===== config.mk =====
export PLATFORM = asap7
export DESIGN_NAME = con_eval_unit_flat
export DESIGN_NICKNAME = d
export VERILOG_FILES = /design/src/rtl/con_eval_unit_if.sv /design/src/rtl/con_eval_unit.sv /design/src/flat_wrapper.sv
export SDC_FILE = /design/constraint.sdc
export NUM_CORES = 1
export LEC_CHECK = 0
export BUFFER_PORTS_ARGS = -buffer_cell BUFx2_ASAP7_75t_R
export CAP_MARGIN = 25
export CORE_AREA = 0.5 0.5 8.2 10
export CORNER = TC
export CTS_BUF_LIST = BUFx4_ASAP7_75t_R BUFx8_ASAP7_75t_R
export DETAILED_ROUTE_END_ITERATION = 10
export DIE_AREA = 0 0 8.7 10.5
export PLACE_DENSITY = 0.88
export SLEW_MARGIN = 20
export SYNTH_ARGS = -nofsm -noshare
export SYNTH_HDL_FRONTEND = slang
export SYNTH_SLANG_ARGS = --single-unit

===== constraint.sdc =====
# times in ps, capacitances in fF
create_clock -name clk -period 460 [get_ports clk]
set_input_delay 69 -clock clk [delete_from_list [all_inputs] [get_ports clk]]
set_output_delay 69 -clock clk [all_outputs]
set_load 2 [all_outputs]

===== src/rtl/con_eval_unit_if.sv =====
// Request/response bundle between the control sequencer and the branch-condition unit.
// The sequencer drives the master side; the condition unit implements the slave side.
interface con_eval_unit_if #(
  parameter int DATA_WIDTH = 32,
  parameter int COND_BITS  = 3,
  parameter int CNT_WIDTH  = 16
);
  logic                  con_in;
  logic [COND_BITS-1:0]  ir_cond;
  logic [DATA_WIDTH-1:0] bus_data;
  logic                  loop_load;
  logic [CNT_WIDTH-1:0]  loop_value;
  logic                  con_out;
  logic                  con_valid;
  logic                  busy;
  logic                  loop_zero;
  logic                  con_err;

  modport master (
    output con_in, ir_cond, bus_data, loop_load, loop_value,
    input  con_out, con_valid, busy, loop_zero, con_err
  );

  modport slave (
    input  con_in, ir_cond, bus_data, loop_load, loop_value,
    output con_out, con_valid, busy, loop_zero, con_err
  );
endinterface


===== src/rtl/con_eval_unit.sv =====
// Branch-condition evaluator: captures a condition code and bus operand, decides the
// branch two cycles after the request, and keeps a decrement-and-branch loop counter.
module con_eval_unit #(
  parameter int DATA_WIDTH = 32,
  parameter int COND_BITS  = 3,
  parameter int CNT_WIDTH  = 16
) (
  input  logic               clk,
  input  logic               clr,
  con_eval_unit_if.slave     ev
);

  typedef enum logic [1:0] {IDLE, EVAL, DONE} state_t;

  state_t                state;
  logic [COND_BITS-1:0]  cap_cond;
  logic [DATA_WIDTH-1:0] cap_data;
  logic [CNT_WIDTH-1:0]  count;
  logic [CNT_WIDTH-1:0]  count_dec;
  logic [2:0]            code;
  logic                  msb;
  logic                  nonzero;
  logic                  result;

  // With a 2-bit field the code zero-extends, so codes 4-7 are unreachable.
  always_comb begin
    code      = 3'(cap_cond);
    msb       = cap_data[DATA_WIDTH-1];
    nonzero   = |cap_data;
    count_dec = count - CNT_WIDTH'(1);
    result    = 1'b0;
    case (code)
      3'd0:    result = !nonzero;
      3'd1:    result = nonzero;
      3'd2:    result = !msb;
      3'd3:    result = msb;
      3'd4:    result = 1'b1;
      3'd5:    result = 1'b0;
      3'd6:    result = !msb && nonzero;
      3'd7:    result = (count != '0) && (count_dec != '0);
      default: result = 1'b0;
    endcase
  end

  assign ev.loop_zero = (count == '0);

  // A load on the same edge as a code-7 decrement wins; the result above already
  // used the pre-load counter value.
  always_ff @(posedge clk or posedge clr) begin
    if (clr) begin
      state        <= IDLE;
      cap_cond     <= '0;
      cap_data     <= '0;
      count        <= '0;
      ev.con_out   <= 1'b0;
      ev.con_valid <= 1'b0;
      ev.busy      <= 1'b0;
      ev.con_err   <= 1'b0;
    end else begin
      if (ev.loop_load)
        count <= ev.loop_value;
      else if (state == EVAL && code == 3'd7 && count != '0)
        count <= count_dec;

      case (state)
        IDLE: begin
          ev.con_valid <= 1'b0;
          if (ev.con_in) begin
            cap_cond <= ev.ir_cond;
            cap_data <= ev.bus_data;
            ev.busy  <= 1'b1;
            state    <= EVAL;
          end
        end
        EVAL: begin
          ev.con_out   <= result;
          ev.con_valid <= 1'b1;
          ev.busy      <= 1'b0;
          state        <= DONE;
          if (ev.con_in)
            ev.con_err <= 1'b1;
        end
        DONE: begin
          ev.con_valid <= 1'b0;
          if (ev.con_in) begin
            cap_cond <= ev.ir_cond;
            cap_data <= ev.bus_data;
            ev.busy  <= 1'b1;
            state    <= EVAL;
          end else begin
            state <= IDLE;
          end
        end
        default: begin
          ev.con_valid <= 1'b0;
          ev.busy      <= 1'b0;
          state        <= IDLE;
        end
      endcase
    end
  end

endmodule

===== src/flat_wrapper.sv =====
// flat-port wrapper written by rule: the top's interface ports become plain ports
module con_eval_unit_flat 
#(
  parameter int DATA_WIDTH = 32,
  parameter int COND_BITS  = 3,
  parameter int CNT_WIDTH  = 16
)
  (clk, clr, ev_con_in, ev_ir_cond, ev_bus_data, ev_loop_load, ev_loop_value, ev_con_out, ev_con_valid, ev_busy, ev_loop_zero, ev_con_err);
  con_eval_unit_if #(.DATA_WIDTH(DATA_WIDTH), .COND_BITS(COND_BITS), .CNT_WIDTH(CNT_WIDTH)) ev_i ();
  input  logic clk;
  input  logic clr;
  input wire logic [$bits(ev_i.con_in)-1:0] ev_con_in;
  input wire logic [$bits(ev_i.ir_cond)-1:0] ev_ir_cond;
  input wire logic [$bits(ev_i.bus_data)-1:0] ev_bus_data;
  input wire logic [$bits(ev_i.loop_load)-1:0] ev_loop_load;
  input wire logic [$bits(ev_i.loop_value)-1:0] ev_loop_value;
  output wire logic [$bits(ev_i.con_out)-1:0] ev_con_out;
  output wire logic [$bits(ev_i.con_valid)-1:0] ev_con_valid;
  output wire logic [$bits(ev_i.busy)-1:0] ev_busy;
  output wire logic [$bits(ev_i.loop_zero)-1:0] ev_loop_zero;
  output wire logic [$bits(ev_i.con_err)-1:0] ev_con_err;
  assign ev_i.con_in = ev_con_in;
  assign ev_i.ir_cond = ev_ir_cond;
  assign ev_i.bus_data = ev_bus_data;
  assign ev_i.loop_load = ev_loop_load;
  assign ev_i.loop_value = ev_loop_value;
  assign ev_con_out = ev_i.con_out;
  assign ev_con_valid = ev_i.con_valid;
  assign ev_busy = ev_i.busy;
  assign ev_loop_zero = ev_i.loop_zero;
  assign ev_con_err = ev_i.con_err;
  con_eval_unit #(.DATA_WIDTH(DATA_WIDTH), .COND_BITS(COND_BITS), .CNT_WIDTH(CNT_WIDTH)) u_core (.clk(clk), .clr(clr), .ev(ev_i));
endmodule

==> results.json, run 1 <==
{
  "synth_top_area_frac": 0.504,
  "yosysMostFrequentCell": "DFFASRHQNx1",
  "grt_max_degree": 70,
  "utilization": 0.735,
  "grtUsagem3": 0.205,
  "finalSetupViolCount": 0,
  "stdcell_count": 460,
  "grt_pass1_wl_um": 1180,
  "reg2reg_setup_slack_ps": 118,
  "dp_cells": 442,
  "die_w_um": 8.70,
  "fmax_mhz": 2820,
  "ys_top_cells_by_area": "DFFASRHQNx1 50%, OA21x2 9.3%, NAND2x1 8.0%, XNOR2x2 3.7%, AND2x2 3.7%",
  "use_m2": 0.225,
  "drv_slew": 0,
  "outcome": "finished, final reports clean",
  "pre_cts_ws_ps": 127,
  "yosysWarnings": 1,
  "synth-main-ff-cell": "DFFASRHQNx1",
  "area_growth_pct": 23.4,
  "slowest_stage": "DFFASRHQNx1",
  "dp_hpwl_um": 499,
  "crit_cells": 3,
  "routed_via_density": 6.19,
  "diodes": 0,
  "layout-drive-gt1-share": 0.428,
  "timing.final.crit_share": 0.771,
  "row_count": 35,
  "grt_use_total": 0.100,
  "hold_class": "in2async",
  "clock_latency_ps": 60,
  "hold_violations": 0,
  "setup_ws_ps": 105,
  "ir_worst_vdd_mv": 2.16,
  "netlist_instances": 268,
  "min_period_ps": 355,
  "top_usage_layer": "M2",
  "synth_seq_cells": 57,
  "grt_overflow": 0,
  "syn_area_per_cell_sq_um": 0.160,
  "worst_ep_arrival_time_ps": 286,
  "nets": 440,
  "initial_core_util": 0.595,
  "cts_tree": "done",
  "io_buffers": 59,
  "async_reset_ff_frac": 1.00,
  "cts_hold_buf": 0,
  "m4_usage": 0.0260,
  "postCtsSetupRepairBufs": 0,
  "gp_congestion": 0.547,
  "ys_types": 28,
  "nFillCells": 383,
  "rsz0062_at_grt": "no",
  "path_class": "reg2out",
  "h-tree-depth": 3,
  "root_buffer": "BUFx4",
  "cts-buffers-inserted": 9,
  "cts_sinks": 57,
  "crit_fanout": 8,
  "endpoint_kind": "primary output",
  "p_per_area_nw_per_um2": 6600,
  "start_kind": "register",
  "slew-limit-headroom": 0.530,
  "die_height_um": 10.5,
  "yosys-top-cells-count": "57 x DFFASRHQNx1, 39 x NAND2x1, 39 x OA21x2",
  "synth_area_leader_cell": "DFFASRHQNx1",
  "vias": 2846,
  "grt_pass1_vias": 2716,
  "wl_per_cell_um": 1.52,
  "finClkSkew_ps": 3.50,
  "crit_required_ps": 391,
  "worst_pin_slew_ps": 150,
  "core_sq_um": 72.0,
  "die_area_sq_um": 91.4,
  "cap_violations": 0,
  "tns_ps": 0,
  "drt_first_pass_iters": 2,
  "routed_wl_um": 698,
  "drt_iter0_drc": 30,
  "synthesis.area_sq_um": 42.8,
  "critical-path-top-delay-family": "simple AND/OR/NAND/NOR gates",
  "p_leak_uw": 0.0347,
  "path_clk_slew_ps": 20,
  "io_pins": 60,
  "seq_area_frac_synth": 0.504,
  "path_buf_inv": 1,
  "detail-route-antenna-nets": 0,
  "worstRegToRegCells": 6,
  "clock_path_buffers": 2,
  "slowest_delay_ps": 88,
  "ctsResizeCount": 0,
  "drcViolationCount": 0,
  "worstPathCellList": "AND5x2, AND4x1, BUFx2"
}
[flip-flops by register name, summed over array words and instances, names as in the netlist]
name / flops
u_core.cap_data: 32
u_core.count: 16
u_core.cap_cond: 3
u_core.state: 2
u_core.ev.busy: 1
u_core.ev.con_err: 1
u_core.ev.con_out: 1
u_core.ev.con_valid: 1
[cells by family (layout without fill, tap and decap cells)]
group                  Yosys count  in the layout  share of synthesized area
AO/OA/AOI/OAI                   62             62                      0.146
XOR/XNOR                        19             19                     0.0725
buffers and inverters           27             93                     0.0436
flip-flops                      57             57                      0.504
other                            1             57                    0.00102
AND/OR/NAND/NOR                102            102                      0.233
[path summary, 6_finish.rpt]
kind | startpoint | endpoint
worst max-delay path | u_core.count[0]$_DFFE_PP0P_ | ev_loop_zero
worst min-delay path | clr | u_core.cap_data[15]$_DFFE_PP0P_
worst max register to register | u_core.count[0]$_DFFE_PP0P_ | u_core.count[8]$_DFFE_PP0P_
worst min register to register | u_core.ev.con_err$_DFFE_PP0P_ | u_core.ev.con_err$_DFFE_PP0P_
max in group asynchronous | clr | u_core.cap_data[31]$_DFFE_PP0P_
min in group clk | ev_loop_value[7] | u_core.count[7]$_DFFE_PP0P_
[where the power goes]
group,switching [uW],leakage [uW],internal [uW]
registers,17.2,0.0105,145
logic,32.8,0.0222,41.9
clock network,54.7,0.00203,57.0
[metal layers]
metal	vias up	routed length [um]	part of all wire
M1	1083	-	-
M5	0	26	0.037
M4	39	57	0.082
M3	165	360	0.52
M6	0	0	0
M2	1559	254	0.36
M7	-	0	0
[through the flow]
stage | hold slack (ps) | instance area [sq um] | power (uW)
after detailed placement | 67.9 | 50.6 | 238
after global routing | 13.1 | 52.9 | 360
after floorplan | 67.5 | 45.3 | 224
after global placement | 67.2 | 50.6 | 237
final | 15.2 | 52.9 | 349
after CTS | 25.6 | 52.3 | 348
[area by class of cell]
| class | instances | area, sq um | area share |
|---|---|---|---|
| clock buffer | 12 | 1.37 | 0.0259 |
| tie | 57 | 2.49 | 0.0472 |
| multi-input combinational | 183 | 19.3 | 0.366 |
| inverter | 15 | 0.671 | 0.0127 |
| clock inverter | 4 | 0.321 | 0.00607 |
| timing repair buffer | 62 | 5.03 | 0.0952 |
| sequential | 57 | 21.6 | 0.409 |
| tap | 70 | 2.04 | 0.0386 |
[cell usage in the layout, fill, tap and decap left out, types with 4 or more instances in the layout]
cell         instances
BUFx2               59
DFFASRHQNx1         57
TIEHIx1             57
NAND2x1             39
OA21x2              39
AND2x2              18
INVx1               14
AO21x1              13
AND4x1              12
XNOR2x2             10
BUFx4               10
AND3x1               9
AND5x1               7
XOR2x2               5
OR3x1                4
XNOR2x1              4
Power figures use the tool's default switching activity.
==> run 2, diff against run 1 <==
ABC_AREA = 1   (was default)
CORE_AREA = 0.5 0.5 9.2 11.1   (was 0.5 0.5 8.2 10)
DIE_AREA = 0 0 9.7 11.6   (was 0 0 8.7 10.5)
PLACE_DENSITY = 0.8   (was 0.88)
clock period = 323 ps   (was 460 ps; I/O delays follow)
==> results.json, run 2 <==
{
  "hold_class": "in2reg",
  "setup_ws_ps": 1.38,
  "drt_first_pass_iters": 4,
  "drv_slew": 0,
  "synth_top_area_frac": 0.468,
  "ys_types": 25,
  "grt_max_degree": 33,
  "ir_worst_vdd_mv": 2.77,
  "synthesis.area_sq_um": 46.2,
  "netlist_instances": 322,
  "switchingPower_uw": 180,
  "path_class": "reg2reg",
  "initial_core_util": 0.507,
  "cts_tree": "done",
  "wl_m2_um": 267,
  "largest_register": "u_core.cap_data",
  "p_per_area_nw_per_um2": 9360,
  "layout-drive-gt1-share": 0.337,
  "syn_area_per_cell_sq_um": 0.143,
  "final_common_cell": "NOR2x1",
  "power_frac_clock": 0.282,
  "cts-buffers-inserted": 9,
  "yosys-top-cells-count": "71 x NOR2x1, 57 x DFFASRHQNx1, 52 x AO21x1",
  "dp_hpwl_um": 597,
  "rsz0062_at_grt": "yes",
  "crit_required_ps": 365,
  "mostFrequentLayoutCells": "69 x NOR2x1, 58 x BUFx2, 57 x DFFASRHQNx1, 57 x TIEHIx1, 52 x AO21x1",
  "worst_pin_slew_ps": 146,
  "wl_per_cell_um": 1.47,
  "finalSetupViolCount": 0,
  "clock_path_buffers": 2,
  "routed_via_density": 5.84,
  "whs_ps": 7.73,
  "largest_reg_flops": 32,
  "drt_iter0_drc": 38,
  "finClkSkew_ps": 3.13,
  "synth-main-ff-cell": "DFFASRHQNx1",
  "switching_share": 0.324,
  "fmax_mhz": 3110,
  "grt_use_total": 0.0942,
  "seq_area_frac_synth": 0.468,
  "grtUsagem3": 0.213,
  "m4_usage": 0.0339,
  "pre_cts_ws_ps": 9.06,
  "use_m2": 0.181,
  "power_frac_seq": 0.405,
  "die_w_um": 9.70,
  "core_sq_um": 91.0,
  "path_clk_slew_ps": 19,
  "grt_overflow": 0,
  "synth_area_leader_cell": "DFFASRHQNx1",
  "hold_violations": 0,
  "die_area_sq_um": 113,
  "yosysMostFrequentCell": "NOR2x1",
  "root_buffer": "BUFx4",
  "gp_congestion": 0.542,
  "reg_top3": "u_core.cap_data x32, u_core.count x16, u_core.cap_cond x3",
  "pwr-share-comb": 0.313,
  "p_leak_uw": 0.0384,
  "row_count": 39,
  "seq_area_sq_um": 21.6,
  "yosysWarnings": 1,
  "nFillCells": 461,
  "routed_wl_um": 810,
  "start_kind": "register",
  "vias": 3212,
  "diodes": 0,
  "cap_violations": 0,
  "min_period_ps": 322,
  "grt_pass1_wl_um": 1370,
  "die_height_um": 11.6,
  "detail-route-antenna-nets": 0,
  "wl_m3_um": 448,
  "p_int_uw": 374,
  "timing.final.crit_share": 0.996,
  "h-tree-depth": 3,
  "endpoint_kind": "register",
  "async_reset_ff_frac": 1.00,
  "clock_latency_ps": 60,
  "crit_fanout": 30,
  "cts_sinks": 57,
  "area_growth_pct": 28.1,
  "cts_hold_buf": 0,
  "ys_top_cells_by_area": "DFFASRHQNx1 47%, NOR2x1 13%, AO21x1 9.9%, NAND2x1 4.0%, AO21x2 3.1%",
  "grt_pass1_vias": 3249,
  "io_buffers": 59,
  "outcome": "finished, final reports clean",
  "io_pins": 60,
  "worst_ep_arrival_time_ps": 363,
  "drcViolationCount": 0,
  "slew-limit-headroom": 0.545,
  "synth_seq_cells": 57,
  "nets": 524,
  "multi_input_area_sq_um": 22.2,
  "wl_m4_um": 65,
  "top_usage_layer": "M3"
}
==> run 2: critical path, cell delays in order, from the launching register on <==
cell	delay (ps)
DFFASRHQNx1	71
NAND2x1	27
NOR2x2	17
NAND2x2	19
NOR3x2	18
NAND3x2	19
BUFx3	27
NAND2x2	10
OAI21x1	14
BUFx10	32
OAI22x1	21
NOR2x1	13
==> run 2: final cells by class <==
type / instances / area share
inverter: 27 / 0.0207
timing repair buffer: 95 / 0.131
tap: 78 / 0.0385
clock buffer: 14 / 0.0266
tie: 57 / 0.0422
sequential: 57 / 0.365
multi-input combinational: 222 / 0.375
==> run 2: repair_timing <==
| item | in CTS | in global routing |
|---|---|---|
| gates resized for setup | 1 | 4 |
| setup buffers | 17 | 6 |
| pin swaps | 6 | 6 |
| gates cloned | 0 | 0 |
| endpoints found under the setup margin | 1 | 18 |
==> run 2: routing by layer <==
metal / part of all wire / vias to the layer above
M1: - / 1278
M2: 0.33 / 1733
M3: 0.55 / 162
M4: 0.080 / 39
M5: 0.035 / 0
M6: 0 / 0
M7: 0 / -
==> run 2: power groups by stage <==
stage / Clock, uW / Combinational [uW] / Sequential [uW]
2_1_floorplan: 0 / 126 / 228
3_3_place_gp: 0 / 152 / 230
3_5_place_dp: 0 / 154 / 230
4_1_cts: 157 / 169 / 224
5_1_grt: 164 / 182 / 226
6_report: 156 / 173 / 224
==> run 2: cell families after synthesis <==
group           share of synthesized area
simple gates                        0.279
compound gates                      0.175
flops                               0.468
buf+inv                            0.0527
xor+xnor                           0.0243
other cells                      0.000948
==> run 2: worst paths after layout <==
path | from | end | slack, ps | cells past startpoint
worst min register to register | u_core.state[1]$_DFFE_PP0P_ | u_core.state[1]$_DFFE_PP0P_ | 64 | 2
min in group asynchronous | clr | u_core.ev.con_valid$_DFF_PP0_ | 19 | 2
max in group asynchronous | clr | u_core.cap_data[20]$_DFFE_PP0P_ | 214 | 3
worst min-delay path | ev_bus_data[26] | u_core.cap_data[26]$_DFFE_PP0P_ | 8 | 2
worst max register to register | u_core.count[11]$_DFFE_PP0P_ | u_core.count[2]$_DFFE_PP0P_ | 1 | 11
worst max-delay path | u_core.count[11]$_DFFE_PP0P_ | u_core.count[2]$_DFFE_PP0P_ | 1 | 11
==> run 2: metrics by stage <==
stage | setup TNS (ps) | power, uW | util | area, sq um | cells
floorplan | 0 | 355 | - | 48.6 | 378
global placement | 0 | 382 | 0.608 | 55.3 | 513
detailed placement | 0 | 384 | 0.608 | 55.3 | 513
CTS | 0 | 550 | 0.642 | 58.5 | 544
global route | -5.57 | 572 | 0.650 | 59.1 | 550
finish | 0 | 553 | 0.650 | 59.1 | 550
==> run 3, diff against run 2 <==
BUFFER_PORTS_ARGS = -buffer_cell BUFx3_ASAP7_75t_R   (was -buffer_cell BUFx2_ASAP7_75t_R)
==> results.json, run 3 (synthesis results as in run 2) <==
{
  "outcome": "finished, final reports clean",
  "io_pins": 60,
  "wl_m4_um": 57,
  "power_frac_seq": 0.397,
  "hold_violations": 0,
  "die_height_um": 11.6,
  "finalSetupViolCount": 0,
  "initial_core_util": 0.507,
  "p_leak_uw": 0.0396,
  "routed_via_density": 5.84,
  "dp_hpwl_um": 603,
  "grt_pass1_wl_um": 1370,
  "worstPathCellList": "NAND2x2, BUFx3, NOR2x2, NAND2x2, NOR2x2, XOR2x2, NAND2x1, NOR2x1, NAND2x1, AOI21x1, OAI21x1",
  "layout-drive-gt1-share": 0.330,
  "grt_overflow": 0,
  "cts-buffers-inserted": 9,
  "cts_tree": "done",
  "io_buffers": 59,
  "dp_cells": 511,
  "pwr-share-comb": 0.307,
  "ir_worst_vdd_mv": 3.29,
  "power_frac_clock": 0.295,
  "cap_violations": 0,
  "path_clk_slew_ps": 20,
  "critical-path-top-delay-family": "simple AND/OR/NAND/NOR gates",
  "highest_layer": "M5",
  "root_buffer": "BUFx4",
  "crit_fanout": 6,
  "diodes": 0,
  "post_dp_cell_area_sq_um": 56.0,
  "timing.final.crit_share": 0.981,
  "wl_m2_um": 280,
  "final_common_cell": "BUFx3",
  "stdcell_count": 545,
  "switchingPower_uw": 183,
  "drv_slew": 0,
  "final_area_sq_um": 59.5,
  "slowest_stage": "DFFASRHQNx1",
  "nets": 517,
  "routed_wl_um": 825,
  "core_sq_um": 91.0,
  "wl_m3_um": 467,
  "crit_required_ps": 365,
  "worst_ep_arrival_time_ps": 358,
  "path_buf_inv": 1,
  "clock_latency_ps": 60,
  "largest_reg_flops": 32,
  "clock_path_buffers": 2,
  "h-tree-depth": 3,
  "finClkSkew_ps": 3.55,
  "switching_share": 0.324,
  "mostFrequentLayoutCells": "84 x BUFx3, 69 x NOR2x1, 57 x DFFASRHQNx1, 57 x TIEHIx1, 52 x AO21x1",
  "area_growth_pct": 29.0,
  "grt_use_total": 0.0944,
  "vias": 3184,
  "drt_iter0_drc": 29,
  "grt_max_degree": 39,
  "drcViolationCount": 0,
  "gp_congestion": 0.534,
  "detail-route-antenna-nets": 0,
  "endpoint_kind": "register",
  "fmax_mhz": 3160,
  "row_count": 39,
  "grt_pass1_vias": 3228,
  "die_area_sq_um": 113,
  "die_w_um": 9.70,
  "slowest_delay_ps": 70,
  "wl_per_cell_um": 1.51,
  "utilization": 0.654,
  "slew-limit-headroom": 0.457,
  "reg_top3": "u_core.cap_data x32, u_core.count x16, u_core.cap_cond x3",
  "start_kind": "register",
  "whs_ps": 5.44,
  "min_period_ps": 317,
  "largest_register": "u_core.cap_data",
  "hold_class": "in2reg",
  "drt_first_pass_iters": 2,
  "tns_ps": 0,
  "worst_pin_slew_ps": 174,
  "cts_sinks": 57,
  "rsz0062_at_grt": "yes",
  "path_class": "reg2reg",
  "p_int_uw": 382,
  "cts_hold_buf": 0,
  "p_per_area_nw_per_um2": 9490
}
-- run 3: cell types whose count changed in the layout (fill, tap and decap cells not counted), sizes merged --
cell,delta
INV,+2
BUF,-7
-- run 3: path summary, 6_finish.rpt --
check | endpoint | startpoint | depth (start not counted) | slack, ps
max | u_core.ev.con_out$_DFFE_PP0P_ | u_core.count[1]$_DFFE_PP0P_ | 11 | 6
min in group asynchronous | u_core.count[1]$_DFFE_PP0P_ | clr | 2 | 24
min | u_core.cap_data[5]$_DFFE_PP0P_ | ev_bus_data[5] | 2 | 5
min reg2reg | u_core.state[1]$_DFFE_PP0P_ | u_core.state[1]$_DFFE_PP0P_ | 2 | 64
max reg2reg | u_core.ev.con_out$_DFFE_PP0P_ | u_core.count[1]$_DFFE_PP0P_ | 11 | 6
max in group asynchronous | u_core.cap_data[18]$_DFFE_PP0P_ | clr | 3 | 210
-- run 3: metal layers --
layer / vias to the layer above / global-route usage
M7: - / 0
M6: 0 / 0
M5: 0 / 0.0259
M4: 37 / 0.0275
M3: 138 / 0.216
M2: 1743 / 0.189
M1: 1266 / -
-- run 3: repair_timing --
item	4_1_cts	5_1_grt
gates resized for setup	2	3
setup buffers	15	2
pin swaps	6	5
setup endpoints to repair	1	18
cloned	0	1
-- run 3: stage by stage --
step	setup slack [ps]	power, uW
2_1_floorplan	14.1	355
3_3_place_gp	7.67	385
3_5_place_dp	5.52	388
4_1_cts	1.39	564
5_1_grt	-3.94	583
6_report	6.16	565
-- run 3: power by group through the flow --
stage / clock network, uW / logic (uW) / registers [uW]
floorplan: 0 / 126 / 228
global placement: 0 / 156 / 230
detailed placement: 0 / 157 / 231
CTS: 168 / 171 / 225
global route: 175 / 182 / 226
finish: 167 / 174 / 224
-- run 3: final cells by class --
| cell class | instances | area [sq um] |
|---|---|---|
| Fill cell | 534 | 31.4 |
| Multi-Input combinational cell | 222 | 22.2 |
| Sequential cell | 57 | 21.6 |
| Timing Repair Buffer | 88 | 7.96 |
| Tie cell | 57 | 2.49 |
| Tap cell | 78 | 2.27 |
| Clock buffer | 14 | 1.65 |
| Inverter | 27 | 1.22 |
| Clock inverter | 2 | 0.131 |
